File: config.mk
export PLATFORM = ihp-sg13g2
export DESIGN_NAME = fifo_out_ctrl
export DESIGN_NICKNAME = d
export VERILOG_FILES = /design/src/rtl/fifo_out_ctrl.sv
export SDC_FILE = /design/constraint.sdc
export NUM_CORES = 1
export LEC_CHECK = 0
export BUFFER_PORTS_ARGS = -buffer_cell sg13g2_buf_4
export CORE_AREA = 18 18 117 120
export CTS_CLUSTER_DIAMETER = 120
export DETAILED_ROUTE_END_ITERATION = 12
export DIE_AREA = 0 0 135 138
export HOLD_SLACK_MARGIN = 0.02
export PLACE_DENSITY = 0.84
export SYNTH_ARGS = -nofsm -noshare
export SYNTH_HDL_FRONTEND = slang
export SYNTH_SLANG_ARGS = --single-unit
File: constraint.sdc
create_clock -name clk -period 1.7 [get_ports clk]
set_input_delay 0.34 -clock clk [delete_from_list [all_inputs] [get_ports clk]]
set_output_delay 0.34 -clock clk [all_outputs]
set_load 0.01 [all_outputs]
File: src/rtl/fifo_out_ctrl.sv
// fifo_out_ctrl: FIFO controller in front of an external 2**ADDR_W-entry register file.
// Optional macro FIFO_OUT_SIMUL_RW_EN: allow a push and a pop in the same cycle.
module fifo_out_ctrl #(
  parameter int ADDR_W = 5,
  parameter int DATA_W = 32
) (
  input  logic              clk,
  input  logic              reset,
  input  logic              wr_en,
  input  logic              rd_en,
  input  logic [DATA_W-1:0] din,
  output logic [DATA_W-1:0] dout,
  output logic              full,
  output logic              empty,
  output logic              wr_ack,
  output logic              wr_err,
  output logic              rd_ack,
  output logic              rd_err,
  output logic [ADDR_W:0]   data_count,
  output logic              rf_we,
  output logic [ADDR_W-1:0] rf_wAddr,
  output logic [ADDR_W-1:0] rf_rAddr,
  output logic [DATA_W-1:0] rf_wData,
  input  logic [DATA_W-1:0] rf_rData
);

  localparam int              DEPTH    = 1 << ADDR_W;
  localparam logic [ADDR_W:0] FULL_CNT = (ADDR_W + 1)'(DEPTH);

  typedef enum logic [2:0] {
    INIT,
    NO_OP,
    WRITE,
    WR_ERROR,
    READ,
    RD_ERROR
  } state_e;

  state_e              state_q, state_d;
  logic [ADDR_W-1:0]   head_q, head_d;
  logic [ADDR_W-1:0]   tail_q, tail_d;
  logic [ADDR_W:0]     count_q, count_d;
  logic [DATA_W-1:0]   dout_q, dout_d;
  logic                do_wr, do_rd;

`ifdef FIFO_OUT_SIMUL_RW_EN
  // Read-side result of a simultaneous push/pop; the state register carries the write side.
  logic                rd_ack_x_q, rd_ack_x_d;
  logic                rd_err_x_q, rd_err_x_d;
`endif

  assign full       = (count_q == FULL_CNT);
  assign empty      = (count_q == '0);
  assign data_count = count_q;
  assign rf_wAddr   = tail_q;
  assign rf_rAddr   = head_q;
  assign rf_wData   = din;
  assign dout       = dout_q;

  // A push into a full FIFO is allowed only when a pop frees a slot at the same edge.
  always_comb begin
`ifdef FIFO_OUT_SIMUL_RW_EN
    do_rd = rd_en & ~empty;
`else
    do_rd = rd_en & ~wr_en & ~empty;
`endif
    do_wr = wr_en & (~full | do_rd);
    rf_we = do_wr & ~reset;
  end

  // NOTE: every signal assigned in an always_comb gets a default first, so no path
  // leaves it unassigned and no latch is inferred.
  always_comb begin
    state_d = NO_OP;
    head_d  = head_q;
    tail_d  = tail_q;
    count_d = count_q;
    dout_d  = dout_q;

    if (wr_en) begin
      state_d = do_wr ? WRITE : WR_ERROR;
    end else if (rd_en) begin
      state_d = do_rd ? READ : RD_ERROR;
    end

    if (do_wr) begin
      tail_d = tail_q + ADDR_W'(1);
    end
    if (do_rd) begin
      head_d = head_q + ADDR_W'(1);
      dout_d = rf_rData;
    end

    if (do_wr && !do_rd) begin
      count_d = count_q + (ADDR_W + 1)'(1);
    end else if (do_rd && !do_wr) begin
      count_d = count_q - (ADDR_W + 1)'(1);
    end
  end

`ifdef FIFO_OUT_SIMUL_RW_EN
  always_comb begin
    rd_ack_x_d = wr_en & rd_en & do_rd;
    rd_err_x_d = wr_en & rd_en & ~do_rd;
  end
`endif

  // NOTE: state is updated with non-blocking assignments so every flop samples
  // the pre-edge values regardless of statement order.
  // The register file lives outside this block; only the control state is reset.
  always_ff @(posedge clk) begin
    if (reset) begin
      state_q <= INIT;
      head_q  <= '0;
      tail_q  <= '0;
      count_q <= '0;
      dout_q  <= '0;
    end else begin
      state_q <= state_d;
      head_q  <= head_d;
      tail_q  <= tail_d;
      count_q <= count_d;
      dout_q  <= dout_d;
    end
  end

`ifdef FIFO_OUT_SIMUL_RW_EN
  always_ff @(posedge clk) begin
    if (reset) begin
      rd_ack_x_q <= 1'b0;
      rd_err_x_q <= 1'b0;
    end else begin
      rd_ack_x_q <= rd_ack_x_d;
      rd_err_x_q <= rd_err_x_d;
    end
  end
`endif

  // Handshakes decode only the state register, so they have no input-to-output path.
  assign wr_ack = (state_q == WRITE);
  assign wr_err = (state_q == WR_ERROR);
`ifdef FIFO_OUT_SIMUL_RW_EN
  assign rd_ack = (state_q == READ) | rd_ack_x_q;
  assign rd_err = (state_q == RD_ERROR) | rd_err_x_q;
`else
  assign rd_ack = (state_q == READ);
  assign rd_err = (state_q == RD_ERROR);
`endif

endmodule

==> Word level (Yosys, flattened, before mapping) <==
Cells that the tools add are included.
{ "word_totals": {"inputBits": 68, "output_inout_bits": 87, "word_cells": 35, "register_bits": 51} }
{ "op_classes": {"n_mux": 6, "reduce_logical": 6, "addsub": 4, "n_eq_ne": 5, "n_bitwise": 9} }
{ "op_table": {"columns": ["op", "n"], "rows": [
  ["$mux 6", 2],
  ["$add 5x1->5 const B", 2],
  ["$add 6x1->6 const B", 1],
  ["$eq 3x2->1 const B", 2],
  ["$eq 3x3->1 const B", 2],
  ["$eq 6x6->1 const B", 1],
  ["$logic_not 6->1", 1],
  ["$mux 3", 2],
  ["$sub 6x1->6 const B", 1],
  ["$and 1x1->1", 4],
  ["$not 1->1", 4],
  ["$logic_and 1x1->1", 2],
  ["$logic_not 1->1", 2],
  ["$mux 1", 2],
  ["$reduce_bool 2->1", 1],
  ["$or 1x1->1", 1]
]} }

==> Longest topological paths before layout <==
{ "logic_depth": {"ltp_word": 9, "mapped_depth": 7, "mapped_depth_nobuf": 4} }

==> Worst setup path before layout <==
No wires, ideal clock.
{ "synth_timing": {"kind": "register to output", "startpoint": "register count_q[1], in the netlist data_count[1]", "endpoint": "output rf_we", "path_stages_with_launch": 6, "arrival_ps": 891, "slack_ps": 469, "required_ps": 1360, "path_buffers": 2, "cell_sequence": "dfrbpq_1 buf_8 or4_1 o21ai_1 buf_8 nor2_1"} }
{ "synth_between": {"elab_chain_len": 6, "elab_cells_between_ends": 8, "classes_between": "1 x eq/ne; 6 x bitwise; 1 x reduce/logical"} }
{ "synth_lines": {"columns": ["element", "line", "rtl"], "rows": [
  ["start: declaration", "42", "logic [ADDR_W:0] count_q, count_d;"],
  ["start signal: assignment", "122", "count_q <= count_d;"],
  ["$logic_not 6->1", "53", "assign empty = (count_q == '0);"],
  ["$not 1->1", "65", "do_rd = rd_en & ~wr_en & ~empty;"],
  ["$and 1x1->1", "65", null],
  ["$or 1x1->1 *", "67", "do_wr = wr_en & (~full | do_rd);"],
  ["$and 1x1->1 *", "67", null],
  ["$and 1x1->1 *", "68", "rf_we = do_wr & ~reset;"],
  ["end: declaration", "20", "output logic rf_we,"]
]} }
Mark *: on every way between the ends. The rest lies on a longest branch, timed or not.

==> Worst setup path after layout <==
{ "layout_timing": {"startpoint": "register count_q[1], in the netlist data_count[1]", "endpoint": "output empty"} }
{ "layout_between": {"elab_chain_len": 1} }
{ "layout_lines": {"columns": ["element", "line", "rtl"], "rows": [
  ["$logic_not 6->1", "53", null],
  ["end: declaration", "14", "output logic empty,"]
]} }
Every way passes these cells.

==> impl_summary.log <==
INFO  metric postRouteWirelength = approximately 9900 µm
INFO  metric groute.layer.metal2.usage = approximately a fifth
INFO  metric worst_r2r_startpoint = data_count[1]
INFO  metric finish.utilization = between 60% and 70%
INFO  metric detailedPlacementHpwl = around 8300 µm
INFO  metric vdd_drop_max = 6.21 mV
INFO  metric criticalPathCategory = reg -> out
INFO  metric critical_path.slowest_cell = nor4_2
INFO  metric route.vias.total = 2192
INFO  metric clk_transition_reported_paths = about 0.05 ns
INFO  metric area.growth.synth_to_final = 30.7%
INFO  metric yosys_warnings = 1
INFO  metric place.detailed.instances = between 400 and 500
INFO  metric post_cts_hold_buffer_count = 0
INFO  metric grt_remaining_overflow = 0
INFO  metric netlist.top_cell.by_area = dfrbpq_1
INFO  metric clock.fmax = 734 MHz
INFO  metric drc_errors = 0
INFO  metric num_io_pins = 155
INFO  metric fin_crit_sh = 80.1%
INFO  metric core-area = 0.00967 mm²
INFO  metric drt-vias-per-instance = ~5.2
INFO  metric clock_tree.htree_level_count = 3
INFO  metric wl_per_cell = roughly 24 µm
INFO  metric holdPathStages = 2
INFO  metric final_cell_count_no_fill = 421
INFO  metric drv_cap = 0
INFO  metric setup_repair_after_global_routing_missed_its_margin = false
INFO  metric drv_fanout = 0
INFO  metric grt_use_metal4 = 0.0734%
INFO  metric grt_util_all_layers = 7.46%
INFO  metric synth-seq-area-share = 52.3%
INFO  metric clk-insertion-delay-late = 0.23 ns
INFO  metric timing.critical_path.cells = nor4_2, and2_1, buf_4
INFO  metric fin_worst_hold_slack = around 0.27 ns
INFO  metric std_cell_rows = 26
INFO  metric holdCritStartpoint = reset
INFO  metric grt_max_degree = 9
INFO  metric grt.metal3_usage = between 10% and 20%
INFO  metric synth_cell_type_count = 33
INFO  metric hold_path.class = in -> reg
INFO  metric chipHeight = 138 µm
INFO  metric yosys_register_bits = ~50
INFO  metric cts_tree = built
INFO  metric die-area = 0.0186 mm²
INFO  metric ant_nets = 0
INFO  metric cts-root-to-sink-buffers = 2
INFO  metric reg2reg_setup_slack = 0.35 ns
INFO  metric place.gp.congestion = ~0.54
INFO  metric net_total_in_the_final_layout = 486
INFO  metric clock_sink_count = 51
INFO  metric crit-reg2reg-capture = dout[24]
INFO  metric antenna_found_initial = 0
INFO  metric route.metal3.wl = about 4400 µm
INFO  metric grt_pass1_vias = 2273
INFO  metric post_cts_resize_count = 0
INFO  metric signal_arrival_time_at_the_worst_endpoint = approximately 1 ns
INFO  metric timing.reg2reg.worst_path_depth = 6
INFO  metric min_period = 1.36 ns
INFO  metric synthFlopType = dfrbpq_1
INFO  metric well_tap_count = 0
INFO  metric tritoncts.num_buffers = 9
INFO  metric cp_data_required_time = 1.36 ns
INFO  metric drt-initial-drc-count = 139
INFO  metric port_buffers = 90
INFO  metric cts-root-buf = buf_4
INFO  metric timing.slew.headroom = 91.1%
INFO  metric finClkSkew = 0.00699 ns
INFO  metric detailroute.wirelength.metal4 = roughly 140 µm
INFO  metric syn_area = 0.00478 mm²
INFO  metric powerDensity = 405 mW/mm²
INFO  metric initial_utilization = between 40% and 50%
INFO  metric global_route.peak_usage_layer = Metal2
INFO  metric layout.cells.most_common = buf_4
INFO  metric outcome = finished, final reports clean
INFO  metric cp-start-kind = flop
INFO  metric worst_setup_path_end_kind = output port
INFO  metric ys_top_cells_by_area = dfrbpq_1 (52%), nand2_1 (10%), a21oi_1 (8.3%)
INFO  metric cts_setup_buffers = 0
INFO  metric setup_viol_count_final = 0
INFO  metric path_max_fanout = 5
INFO  metric detail_route.first_pass.iterations = 4
INFO  metric wl_metal2 = 5420 µm
INFO  metric crit_path_max_incr_delay = between 0.2 and 0.25 ns
INFO  metric drive_above_1_share = 26.4%
INFO  metric layout_common_cells = buf_4 (99), nand2_1 (67), dfrbpq_1 (51), tiehi (51), a21oi_1 (44)
INFO  metric fin_setup_tns = 0 ns
INFO  metric whs_endpoint = data_count[4]
INFO  metric power.static_leakage = 250 nW
INFO  metric avgSynthCellArea = approximately 16 µm²
INFO  metric antenna_diode_count = 0
INFO  metric tightestPinTransition = 0.223 ns
INFO  metric die_w = roughly 140 µm
INFO  metric report.final.slew_viol_count = 0
INFO  metric syn_inst = 295
INFO  metric timing.final.hold_violations = 0
INFO  metric yosysTopAreaCellShare = a little over half
INFO  metric grt_pass1_wl = 15500 µm
[synthesized netlist by cell type (3+ instances only)]
cell / count
or4_1: 3
nor2_1: 9
and2_1: 3
nor3_1: 3
or3_2: 5
nand4_1: 3
o21ai_1: 15
and3_1: 3
buf_4: 3
buf_1: 41
inv_1: 7
dfrbpq_1: 51
nand3_1: 6
a21oi_1: 44
nand2_1: 67
or3_1: 3
buf_8: 6
[sequential cells by signal, summed over array words and instances, names as in the netlist]
register and cells:
dout 32, state_q 3, rf_wAddr 5, data_count 6, rf_rAddr 5
[power breakdown]
group	internal, mW	switching [mW]
Combinational	0.171	0.167
Clock	0.204	0.253
Sequential	1.70	0.0338
Total	2.08	0.454
[how the worst max path moves through the flow]
stage	startpoint	end	slack, ns	depth (start not counted)
final	data_count[1]	empty	0.34	3
after floorplan	data_count[1]	rf_we	0.47	5
after CTS	data_count[1]	empty	0.35	3
after detailed placement	wr_en	dout[6]	0.36	7
after global placement	wr_en	dout[10]	0.43	7
after global routing	data_count[1]	dout[6]	0.25	6
[stage by stage]
step	cell area, µm²	power, mW	worst slack, ns
3_3_place_gp	6090	2.08	0.428
2_1_floorplan	5140	1.97	0.469
5_1_grt	6250	2.64	0.246
6_report	6250	2.53	0.338
3_5_place_dp	6090	2.09	0.362
4_1_cts	6250	2.55	0.351
[worst max-delay path: cells and delay by family, from the launching register on]
family / cells / cell delay (ns)
buffers and inverters: 1 / 0.13
and+or+nand+nor: 2 / 0.44
DFF: 1 / 0.22
[metal layers]
layer / vias up / part of all wire [%]
Metal5: - / 0
Metal1: 1195 / -
Metal2: 967 / 55
Metal3: 30 / 44
Metal4: 0 / 1.4
[layout make-up]
cell class                      instances  area (µm²)
Inverter                                7        38.1
Multi-Input combinational cell        184        1700
Sequential cell                        51        2500
Timing Repair Buffer                  114        1480
Tie cell                               51         370
Fill cell                             510        3420
Clock buffer                            9         131
Clock inverter                          5        27.2
[kinds of logic (layout without fill, tap and decap cells)]
| logic type | count (synthesis) | after routing | synth area share [%] |
|---|---|---|---|
| AOI/OAI and AO/OA | 65 | 65 | 12.9 |
| xor gates and xnor gates | 2 | 2 | 0.607 |
| buffers and inverters | 59 | 135 | 12.0 |
| DFF | 51 | 51 | 52.3 |
| muxes | 2 | 2 | 0.797 |
| other | 1 | 51 | 0.152 |
| and+or+nand+nor | 115 | 115 | 21.2 |
(Power assumes the default switching activity.)
